[config.mk]
export PLATFORM = ihp-sg13g2
export DESIGN_NAME = serial_subtractor
export DESIGN_NICKNAME = d
export VERILOG_FILES = /design/src/rtl/serial_subtractor.sv
export SDC_FILE = /design/constraint.sdc
export NUM_CORES = 1
export LEC_CHECK = 0
export BUFFER_PORTS_ARGS = -buffer_cell sg13g2_buf_4
export CAP_MARGIN = 20
export CORE_MARGIN = 25
export CORE_UTILIZATION = 25
export DETAILED_ROUTE_END_ITERATION = 10
export PLACE_DENSITY = 0.51
export SLEW_MARGIN = 0
export SYNTH_ARGS = -nofsm -noshare
export SYNTH_HDL_FRONTEND = slang
export SYNTH_SLANG_ARGS = --single-unit
[constraint.sdc]
create_clock -name clk -period 2.5 [get_ports clk]
set_clock_uncertainty 0.2 [all_clocks]
set_input_delay 0.25 -clock clk [delete_from_list [all_inputs] [get_ports clk]]
set_output_delay 0.25 -clock clk [all_outputs]
set_load 0.02 [all_outputs]
[src/rtl/serial_subtractor.sv]
// Bit-serial unsigned subtractor: f = a - b - b_in (mod 2^WIDTH), LSB first,
// one bit pair per clock, with borrow-out and zero flag.
// Optional compare flags (a_eq_b, a_lt_b) are built when SERIAL_SUB_CMP_EN is defined.
module serial_subtractor #(
  parameter int unsigned WIDTH = 4
) (
  input  logic             clk,
  input  logic             rst_n,
  input  logic             start,
  input  logic [WIDTH-1:0] a,
  input  logic [WIDTH-1:0] b,
  input  logic             b_in,
  output logic             busy,
  output logic             done,
  output logic [WIDTH-1:0] f,
  output logic             b_out,
  output logic             zero
`ifdef SERIAL_SUB_CMP_EN
  ,
  output logic             a_eq_b,
  output logic             a_lt_b
`endif
);

  localparam int unsigned CntW = (WIDTH > 1) ? $clog2(WIDTH) : 1;
  localparam logic [CntW-1:0] LastCnt = CntW'(WIDTH - 1);

  typedef enum logic [1:0] {StIdle, StShift, StDone} state_e;

  state_e           state_q;
  logic [WIDTH-1:0] a_q;
  logic [WIDTH-1:0] b_q;
  logic [WIDTH-1:0] res_q;
  logic [CntW-1:0]  cnt_q;
  logic             brw_q;
  logic             bin_q;

  logic             diff_bit;
  logic             brw_d;

  // One full-subtractor stage on the current LSB pair.
  always_comb begin
    diff_bit = a_q[0] ^ b_q[0] ^ brw_q;
    brw_d    = (~a_q[0] & b_q[0]) | (~(a_q[0] ^ b_q[0]) & brw_q);
  end

  // Control FSM with registered outputs; the done cycle is spent back in
  // StIdle, so start is also gated by done to keep it from being accepted.
  always_ff @(posedge clk) begin
    if (!rst_n) begin
      state_q <= StIdle;
      a_q     <= '0;
      b_q     <= '0;
      res_q   <= '0;
      cnt_q   <= '0;
      brw_q   <= 1'b0;
      bin_q   <= 1'b0;
      busy    <= 1'b0;
      done    <= 1'b0;
      f       <= '0;
      b_out   <= 1'b0;
      zero    <= 1'b1;
`ifdef SERIAL_SUB_CMP_EN
      a_eq_b  <= 1'b0;
      a_lt_b  <= 1'b0;
`endif
    end else begin
      unique case (state_q)
        StIdle: begin
          done <= 1'b0;
          busy <= 1'b0;
          if (start && !done) begin
            a_q     <= a;
            b_q     <= b;
            bin_q   <= b_in;
            brw_q   <= b_in;
            res_q   <= '0;
            cnt_q   <= '0;
            busy    <= 1'b1;
            state_q <= StShift;
          end
        end
        StShift: begin
          res_q <= {diff_bit, res_q[WIDTH-1:1]};
          a_q   <= a_q >> 1;
          b_q   <= b_q >> 1;
          brw_q <= brw_d;
          cnt_q <= cnt_q + 1'b1;
          if (cnt_q == LastCnt) begin
            state_q <= StDone;
          end
        end
        StDone: begin
          f       <= res_q;
          b_out   <= brw_q;
          zero    <= (res_q == '0);
          done    <= 1'b1;
`ifdef SERIAL_SUB_CMP_EN
          a_eq_b  <= !bin_q && (res_q == '0) && !brw_q;
          a_lt_b  <= !bin_q && brw_q;
`endif
          state_q <= StIdle;
        end
        default: state_q <= StIdle;
      endcase
    end
  end

endmodule

==> impl_metrics.py, run 1 <==
metrics = {
    "flow_run": {
        "drv_cap": 0,
    },
    "detailed_routing": {
        "wl_metal2_um": 1974,
        "routed.top_layer": "Metal4",
        "finalWirelength_um": 3825,
        "ant_nets": 0,
        "dr.pass1.iters": 4,
        "metal3_length_um": 1832,
        "wl_per_cell_um": 21.25,
        "drc": 0,
        "vias": 947,
        "vias_per_cell": 5.261,
        "wl_metal4_um": 18,
        "drt_iter0_drc": 61,
    },
    "global_route": {
        "grt_first_pass_wirelength_um": 6163,
        "grt_max_degree": 9,
        "grt_overflow": 0,
        "gr-usage-all-layers": 0.02632,
        "grt_pass1_vias": 1019,
        "antenna_found_initial": 0,
    },
    "timing": {
        "final-max-slew-violation-count": 0,
        "fanout_violations": 0,
        "fin_tns_setup_ns": 0,
        "relSlewSlack": 0.9183,
        "clock.fmax_mhz": 760.9,
        "whs_ns": 0.01908,
        "fin_crit_ns": 1.314,
        "tightest_slew_ns": 0.2048,
        "finalSetupViolations": 0,
        "rsz0062_at_grt": "no",
        "hold_viol_final": 0,
        "period_share": 0.5257,
    },
    "yosys": {
        "synth_area_um2": 2234,
        "yosys-mux-area-fraction": 0.03249,
        "syn_inst": 127,
        "yosysWarningCount": 1,
        "yosys-top-cells-count": "dfrbpq_1, o21ai_1, nand2_1",
        "syn_avg_cell_area_um2": 17.59,
        "synth_top_area_share": 0.5483,
        "synth_area_leaders": "dfrbpq_1, o21ai_1, a21oi_1",
        "yosysMostFrequentCell": "dfrbpq_1",
        "synth-seq-cells": 25,
        "synth_ff_type": "dfrbpq_1",
        "synth_comb_area_leader": "simple AND/OR/NAND/NOR gates",
        "synth_compound_area_frac": 0.1226,
        "synth_xor_area_frac": 0.01300,
        "yosysUniqueCellTypes": 26,
        "ys_seq_area_frac": 0.5483,
        "yosys.area_share.simple": 0.2185,
        "synth_area_leader_cell": "dfrbpq_1",
    },
    "setup_path": {
        "crit_type": "register to register",
        "rr_startpoint": "state_q[1]$_SDFFE_PN0P_",
        "cp-start-kind": "register",
        "crit_arrival_ns": 1.20,
        "worst_r2r_endpoint": "b_q[0]$_SDFFE_PN0P_",
        "cp-end-kind": "register",
        "crit_fanout": 8,
        "rr_worst_depth": 6,
        "worstPathRequired_ns": 2.38,
        "rrSetupSlack_ns": 1.19,
    },
    "floorplanning": {
        "die_w_um": 144.5,
        "die_h_um": 144.5,
        "start_util": 0.2617,
        "core_um2": 8535,
        "taps": 0,
        "row_count": 24,
        "io_pins": 20,
        "die_area_um2": 20890,
    },
    "pwr": {
        "power_mw": 0.7986,
        "max-vdd-ir-drop_mv": 1.453,
        "p_per_area_nw_per_um2": 293.4,
        "total_leakage_power_nw": 373.3,
    },
    "worst_hold_path": {
        "hold_depth": 3,
        "min_path_type": "primary input to register",
        "min_from": "b[3]",
        "holdPathEnd": "b_q[3]$_SDFFE_PN0P_",
    },
    "layout": {
        "syn2layout_area_growth_pct": 21.85,
        "multi_input_area_um2": 863.6,
        "drive_above_1_share": 0.1667,
        "fin_nets": 191,
        "antenna_cells": 0,
        "register_area_um2": 1225,
        "fillers": 575,
    },
    "cts": {
        "cts-root-buf": "buf_4",
        "cts-htree-levels": 2,
        "cts.sinks": 25,
        "numCtsBuffers": 5,
        "cts.repair.resized": 0,
        "clkSlewWorstSetupHoldPaths_ns": 0.05,
        "clk_latency_ns": 0.20,
        "cts_tree": "done",
        "postCtsSetupBuffers": 0,
        "hold_buffers": 0,
        "clk_path_buf_depth": 2,
    },
    "placement": {
        "place.gp.congestion": 0.4689,
        "io_buffers": 19,
        "dp_hpwl_um": 3013,
    },
    "status": {
        "status": "complete, no violations",
    },
}
cells in the final DEF (no fill, tap or decap), types with 2 or more instances in the layout:
master	Yosys	layout
a21oi_1	12	12
and2_1	2	2
buf_1	1	9
buf_4	2	24
dfrbpq_1	25	25
inv_1	2	5
mux2_1	4	4
nand2_1	13	13
nand2b_1	9	9
nand2b_2	2	2
nand3_1	9	9
nor2_1	12	12
nor2b_2	2	2
nor3_1	3	3
nor4_1	2	2
o21ai_1	14	14
tiehi	1	25
xnor2_1	2	2
state kept, by name, indices dropped and copies added, names as in the netlist:
signal	count
cnt_q	2
brw_q	1
f	4
zero	1
b_out	1
b_q	4
a_q	4
state_q	2
busy	1
done	1
res_q	4
report_power, final:
part	switching, mW	internal, mW
logic	0.0343	0.0302
clock network	0.0907	0.0776
registers	0.00773	0.558
total	0.133	0.666
through the flow:
step	util	instance area [um2]	setup WS, ns	instances
floorplan	-	2408	1.491	151
global placement	0.3085	2633	1.228	172
detailed placement	0.3085	2633	1.171	172
CTS	0.3189	2722	1.158	180
global route	0.3189	2722	1.072	180
finish	0.3189	2722	1.186	180
per-layer routing:
metal   vias up  GRT usage
Metal5        -          0
Metal4        0          0
Metal3        5    0.04645
Metal2      413    0.06015
Metal1      529          -
worst max-delay path, cell delays in order (launching register included):
cell and delay [ns]:
dfrbpq_1 0.19, buf_1 0.17, nand2b_2 0.14, buf_1 0.20
mux2_1 0.21, nor2_1 0.06, nor2_1 0.04
cell type report:
cell class	count	area share
Tie cell	25	0.06667
Timing Repair Buffer	28	0.1253
Sequential cell	25	0.4500
Clock inverter	3	0.006000
Clock buffer	5	0.02667
Multi-Input combinational cell	91	0.3173
Inverter	3	0.008000
cell families after synthesis:
logic type,count (synthesis)
AOI/OAI and AO/OA,29
xor gates and xnor gates,2
buffers and inverters,10
DFF,25
muxes,4
other,1
and+or+nand+nor,56
how the worst max path moves through the flow:
stage	start	end	slack, ns	cells past startpoint
final	state_q[1]$_SDFFE_PN0P_	b_q[0]$_SDFFE_PN0P_	1.19	6
after global routing	state_q[1]$_SDFFE_PN0P_	b_q[1]$_SDFFE_PN0P_	1.07	6
after CTS	state_q[1]$_SDFFE_PN0P_	b_q[1]$_SDFFE_PN0P_	1.16	6
after detailed placement	state_q[1]$_SDFFE_PN0P_	a_q[1]$_SDFFE_PN0P_	1.17	6
after global placement	state_q[1]$_SDFFE_PN0P_	b_q[0]$_SDFFE_PN0P_	1.23	6
after floorplan	done$_SDFFE_PN0P_	res_q[2]$_SDFFE_PN0P_	1.49	5
(Power assumes the default switching activity.)
==> run 2: changes to the inputs <==
--- a/config.mk
+++ b/config.mk
@@ -10,7 +10,7 @@
 export CORE_MARGIN = 25
 export CORE_UTILIZATION = 25
 export DETAILED_ROUTE_END_ITERATION = 10
-export PLACE_DENSITY = 0.51
+export PLACE_DENSITY = 0.52
 export SLEW_MARGIN = 0
 export SYNTH_ARGS = -nofsm -noshare
 export SYNTH_HDL_FRONTEND = slang
==> constraint.sdc (replaced) <==
create_clock -name clk -period 1.2 [get_ports clk]
set_clock_uncertainty 0.2 [all_clocks]
set_input_delay 0.12 -clock clk [delete_from_list [all_inputs] [get_ports clk]]
set_output_delay 0.12 -clock clk [all_outputs]
set_load 0.02 [all_outputs]
==> run 2 against run 1 <==
  * Worst setup slack worse by 1.1 ns
  * Core utilization grew 1.8 points
  * Global-route usage about the same
  * Sequential share of layout area fell by 2.4 points
  * Hold slack lost 0.011 ns
  * Critical path depth shrank 1
  * Largest cell class unchanged
  * Sequential power increased by 110%
  * Routed wire length rose by 1.4%
  * Clock power rose by 110%
  * Maximum frequency up 20%
  * Flip-flop and latch count stayed put
  * Die area unchanged
==> impl_metrics.py, run 2 (synthesized netlist as in run 1, its figures left out) <==
metrics = {
    "cts": {
        "cts-htree-levels": 2,
        "cts_tree": "done",
        "cts.sinks": 25,
        "cts-root-buf": "buf_4",
        "clk_path_buf_depth": 2,
        "clkSlewWorstSetupHoldPaths_ns": 0.05,
        "clk_latency_ns": 0.19,
        "numCtsBuffers": 5,
    },
    "global_route": {
        "grtUsagemetal4": 0,
        "grt_first_pass_wirelength_um": 6177,
        "grt_overflow": 0,
        "grt_pass1_vias": 1011,
        "use_metal3": 0.04993,
        "gr-usage-all-layers": 0.02646,
        "use_metal2": 0.05628,
        "grt_max_degree": 9,
        "top_usage_layer": "Metal2",
        "antenna_found_initial": 0,
    },
    "setup_path": {
        "crit_arrival_ns": 0.97,
        "cp_slowest_stage_delay_ns": 0.20,
        "cp.buffers_inverters": 1,
        "cp-end-kind": "register",
        "crit_fanout": 6,
        "crit_slowest_cell": "dfrbpq_1",
        "cp-start-kind": "register",
        "worstPathRequired_ns": 1.07,
        "crit_type": "register to register",
        "cpLargestDelayFamily": "compound AO/OA/AOI/OAI gates",
        "crit_chain": "nand2b_2 > a21o_1 > buf_8 > nand3_1 > o21ai_1",
    },
    "timing": {
        "hold_viol_final": 0,
        "clock.fmax_mhz": 910.6,
        "rsz0062_at_grt": "no",
        "fin_crit_ns": 1.098,
        "period_share": 0.9151,
        "worst_slack_ns": 0.1018,
        "fin_tns_setup_ns": 0,
        "fanout_violations": 0,
        "final-max-slew-violation-count": 0,
        "relSlewSlack": 0.9246,
        "tightest_slew_ns": 0.1891,
        "finalSetupViolations": 0,
    },
    "worst_hold_path": {
        "min_path_type": "primary input to register",
    },
    "placement": {
        "dp.cells": 173,
        "pre_cts_slack_ns": 0.1111,
        "dp_hpwl_um": 2937,
        "place.gp.congestion": 0.4621,
        "io_buffers": 19,
    },
    "pwr": {
        "p_per_area_nw_per_um2": 587.2,
        "total_leakage_power_nw": 363.9,
        "max-vdd-ir-drop_mv": 3.660,
    },
    "layout": {
        "antenna_cells": 0,
        "syn2layout_area_growth_pct": 28.92,
        "fin_cells": 189,
        "final_cell_mix": "tiehi, dfrbpq_1, buf_4, o21ai_1, nand2_1",
        "fillers": 585,
        "fin_nets": 200,
        "final_common_cell": "tiehi",
        "drive_above_1_share": 0.1852,
    },
    "floorplanning": {
        "start_util": 0.2617,
        "die_w_um": 144.5,
        "row_count": 24,
        "die_h_um": 144.5,
        "taps": 0,
        "core_um2": 8535,
        "io_pins": 20,
        "die_area_um2": 20890,
    },
    "status": {
        "status": "complete, no violations",
    },
    "detailed_routing": {
        "wl_per_cell_um": 20.52,
        "ant_nets": 0,
        "dr.pass1.iters": 4,
        "vias": 967,
        "drc": 0,
        "finalWirelength_um": 3878,
        "drt_iter0_drc": 37,
        "vias_per_cell": 5.116,
    },
    "flow_run": {
        "drv_cap": 0,
    },
}
-- run 2: worst paths after layout --
path / startpoint / end / slack, ns / cells past startpoint
hold reg to reg: a_q[3]$_SDFFE_PN0P_ / a_q[3]$_SDFFE_PN0P_ / 0.10 / 2
hold / removal: b[0] / b_q[0]$_SDFFE_PN0P_ / 0.008 / 4
setup / recovery: done$_SDFFE_PN0P_ / res_q[2]$_SDFFE_PN0P_ / 0.10 / 5
setup reg to reg: done$_SDFFE_PN0P_ / res_q[2]$_SDFFE_PN0P_ / 0.10 / 5
-- run 2: metrics by stage --
stage,hold WS [ns],util,instance area (um2),power [mW]
2_1_floorplan,0.01684,-,2408,1.298
3_3_place_gp,0.08574,0.3134,2674,1.338
3_5_place_dp,0.08245,0.3134,2674,1.339
4_1_cts,0.004264,0.3352,2861,1.702
5_1_grt,0.008802,0.3374,2879,1.762
6_report,0.008004,0.3374,2879,1.691
-- run 2: power breakdown --
part | internal, mW | switching, mW | total (mW)
registers | 1.16 | 0.0193 | 1.18
clock network | 0.162 | 0.189 | 0.351
logic | 0.0833 | 0.0743 | 0.158
-- run 2: area by class of cell --
class | instances | area [um2] | share of cell area
sequential | 25 | 1227 | 0.4260
multi-input combinational | 91 | 863.6 | 0.2999
timing repair buffer | 37 | 497.1 | 0.1727
tie | 25 | 181.4 | 0.06301
clock buffer | 5 | 72.58 | 0.02520
inverter | 3 | 21.77 | 0.007561
clock inverter | 3 | 16.33 | 0.005671
-- run 2: metal layers --
layer   wire (um)  vias up
Metal1          -      546
Metal3       2042        4
Metal5          0        -
Metal4         40        0
Metal2       1795      417
-- run 2: worst reg2reg max path, delay by kind of cell, from the launching register on --
family / cells / stage delay [ns]
simple gates: 2 / 0.20
buf+inv: 1 / 0.12
flops: 1 / 0.20
compound gates: 2 / 0.25
-- run 2: timing repair --
| item | in CTS | in global routing |
|---|---|---|
| resized for setup | 0 | 1 |
| endpoints found under the setup margin | 0 | 1 |
| setup buffers | 0 | 2 |
| hold endpoints to repair | 11 | 0 |
| hold buffers | 6 | 0 |
==> run 3: changes to the inputs <==
--- a/config.mk
+++ b/config.mk
@@ -7,10 +7,12 @@
 export LEC_CHECK = 0
 export BUFFER_PORTS_ARGS = -buffer_cell sg13g2_buf_4
 export CAP_MARGIN = 20
+export CELL_PAD_IN_SITES_DETAIL_PLACEMENT = 1
+export CELL_PAD_IN_SITES_GLOBAL_PLACEMENT = 2
 export CORE_MARGIN = 25
 export CORE_UTILIZATION = 25
 export DETAILED_ROUTE_END_ITERATION = 10
-export PLACE_DENSITY = 0.52
+export PLACE_DENSITY = 0.68
 export SLEW_MARGIN = 0
 export SYNTH_ARGS = -nofsm -noshare
 export SYNTH_HDL_FRONTEND = slang
==> constraint.sdc (replaced) <==
create_clock -name clk -period 0.9 [get_ports clk]
set_clock_uncertainty 0.2 [all_clocks]
set_input_delay 0.09 -clock clk [delete_from_list [all_inputs] [get_ports clk]]
set_output_delay 0.09 -clock clk [all_outputs]
set_load 0.02 [all_outputs]
==> run 3 against run 2 <==
  * The flow now finishes with violations (hold timing, setup timing)
  * Global-route usage rose by 0.52 points
  * Sequential power rose by 34%
  * Non-clock buffer count rose by 23
  * Routed wire length rose by 23%
  * First-iteration DRC count rose by 11%
  * Largest cell class unchanged
  * Highest routed layer unchanged
==> impl_metrics.py, run 3 (synthesized netlist as in run 1, its figures left out) <==
metrics = {
    "setup_path": {
        "rr_startpoint": "done$_SDFFE_PN0P_",
        "crit_type": "register to register",
        "cp-start-kind": "register",
        "rrSetupSlack_ns": -0.16,
        "rr_worst_depth": 5,
        "crit_arrival_ns": 0.94,
        "cp-end-kind": "register",
        "worst_r2r_endpoint": "cnt_q[1]$_SDFFE_PN0P_",
        "crit_fanout": 4,
        "worstPathRequired_ns": 0.79,
    },
    "worst_hold_path": {
        "holdPathEnd": "res_q[1]$_SDFFE_PN0P_",
        "min_from": "rst_n",
        "hold_depth": 4,
        "min_path_type": "primary input to register",
    },
    "cts": {
        "clk_path_buf_depth": 2,
        "cts-root-buf": "buf_4",
        "cts-htree-levels": 2,
        "clk_latency_ns": 0.20,
        "cts.sinks": 25,
        "cts_tree": "done",
        "numCtsBuffers": 5,
        "clkSlewWorstSetupHoldPaths_ns": 0.05,
    },
    "timing": {
        "worst_slack_ns": -0.1550,
        "fin_tns_setup_ns": -2.583,
        "whs_ns": -0.01655,
        "finalSetupViolations": 25,
        "period_share": 1.172,
        "relSlewSlack": 0.9369,
        "hold_viol_final": 3,
        "final-max-slew-violation-count": 0,
        "clock.fmax_mhz": 947.8,
        "rsz0062_at_grt": "yes",
        "fanout_violations": 0,
        "tightest_slew_ns": 0.1583,
        "fin_crit_ns": 1.055,
    },
    "pwr": {
        "total_leakage_power_nw": 332.4,
        "p_per_area_nw_per_um2": 719.0,
        "max-vdd-ir-drop_mv": 4.617,
    },
    "layout": {
        "final_cell_mix": "tiehi, buf_4, dfrbpq_1, o21ai_1, buf_1",
        "final_common_cell": "tiehi",
        "drive_above_1_share": 0.2972,
        "antenna_cells": 0,
        "fin_nets": 223,
        "syn2layout_area_growth_pct": 44.68,
    },
    "floorplanning": {
        "io_pins": 20,
        "die_w_um": 144.5,
        "core_um2": 8535,
        "die_area_um2": 20890,
        "taps": 0,
        "die_h_um": 144.5,
        "start_util": 0.2617,
        "row_count": 24,
    },
    "detailed_routing": {
        "vias_per_cell": 5.057,
        "drc": 0,
        "drt_iter0_drc": 41,
        "vias": 1072,
        "finalWirelength_um": 4762,
        "dr.pass1.iters": 4,
        "wl_per_cell_um": 22.46,
        "ant_nets": 0,
    },
    "global_route": {
        "antenna_found_initial": 0,
        "grt_overflow": 0,
        "grt_pass1_vias": 1177,
        "gr-usage-all-layers": 0.03167,
        "grt_first_pass_wirelength_um": 7473,
        "grt_max_degree": 9,
    },
    "placement": {
        "place.gp.congestion": 0.4666,
        "dp_hpwl_um": 3651,
        "io_buffers": 19,
    },
    "status": {
        "status": "finished, violations left",
        "violations": "hold timing, setup timing",
    },
    "flow_run": {
        "drv_cap": 0,
    },
}
## run 3: layer usage
metal   share of wire  routed length [um]  vias up  GRT usage
Metal4          0.021                 101        0  0.0008593
Metal5              0                   0        -          0
Metal3           0.43                2045       14    0.05125
Metal1              -                   -      594          -
Metal2           0.55                2615      464    0.07755
## run 3: per-stage QoR
stage / utilization / setup WS (ns) / std cells / area, um2 / total power [mW]
3_5_place_dp: 0.3282 / -0.1554 / 188 / 2801 / 1.805
5_1_grt: 0.3786 / -0.2278 / 212 / 3231 / 2.423
6_report: 0.3786 / -0.1550 / 212 / 3231 / 2.323
2_1_floorplan: - / -0.06129 / 151 / 2429 / 1.735
3_3_place_gp: 0.3282 / -0.1132 / 188 / 2801 / 1.799
4_1_cts: 0.3635 / -0.1514 / 208 / 3103 / 2.320
## run 3: layout make-up
class                   instances  area, um2
fillers                       611       5303
flip-flops and latches         25       1230
multi-input cells              91      927.2
repair buffers                 60      782.0
tie cells                      25      181.4
clock buffers                   5      72.58
inverters                       3      21.77
clock inverters                 3      16.33
## run 3: how the worst max path moves through the flow
stage                            startpoint                 endpoint  slack, ns
floorplan                 done$_SDFFE_PN0P_    cnt_q[1]$_SDFFE_PN0P_      -0.06
global placement    state_q[0]$_SDFFE_PN0P_  state_q[0]$_SDFFE_PN0P_      -0.11
detailed placement  state_q[0]$_SDFFE_PN0P_      a_q[1]$_SDFFE_PN0P_      -0.16
CTS                       done$_SDFFE_PN0P_    cnt_q[1]$_SDFFE_PN0P_      -0.15
global route              done$_SDFFE_PN0P_      a_q[3]$_SDFFE_PN0P_      -0.23
finish                    done$_SDFFE_PN0P_    cnt_q[1]$_SDFFE_PN0P_      -0.16
## run 3: worst max-delay path, stage by stage, from the launching register on
cell      delay (ns)
dfrbpq_2        0.19
nand2b_2        0.15
a21o_1          0.15
buf_2           0.09
a22oi_1         0.12
nor2_2          0.05
## run 3: power breakdown
part,switching [mW],internal [mW]
clock network,0.256,0.216
logic,0.120,0.155
registers,0.0265,1.55
total,0.402,1.92
## run 3: timing repair
action / in CTS / in global routing
endpoints found under the hold margin: 16 / 6
setup buffers: 5 / 2
resized for setup: 11 / 14
endpoints found under the setup margin: 25 / 26
pin swaps: 14 / 7
hold buffers: 7 / 3
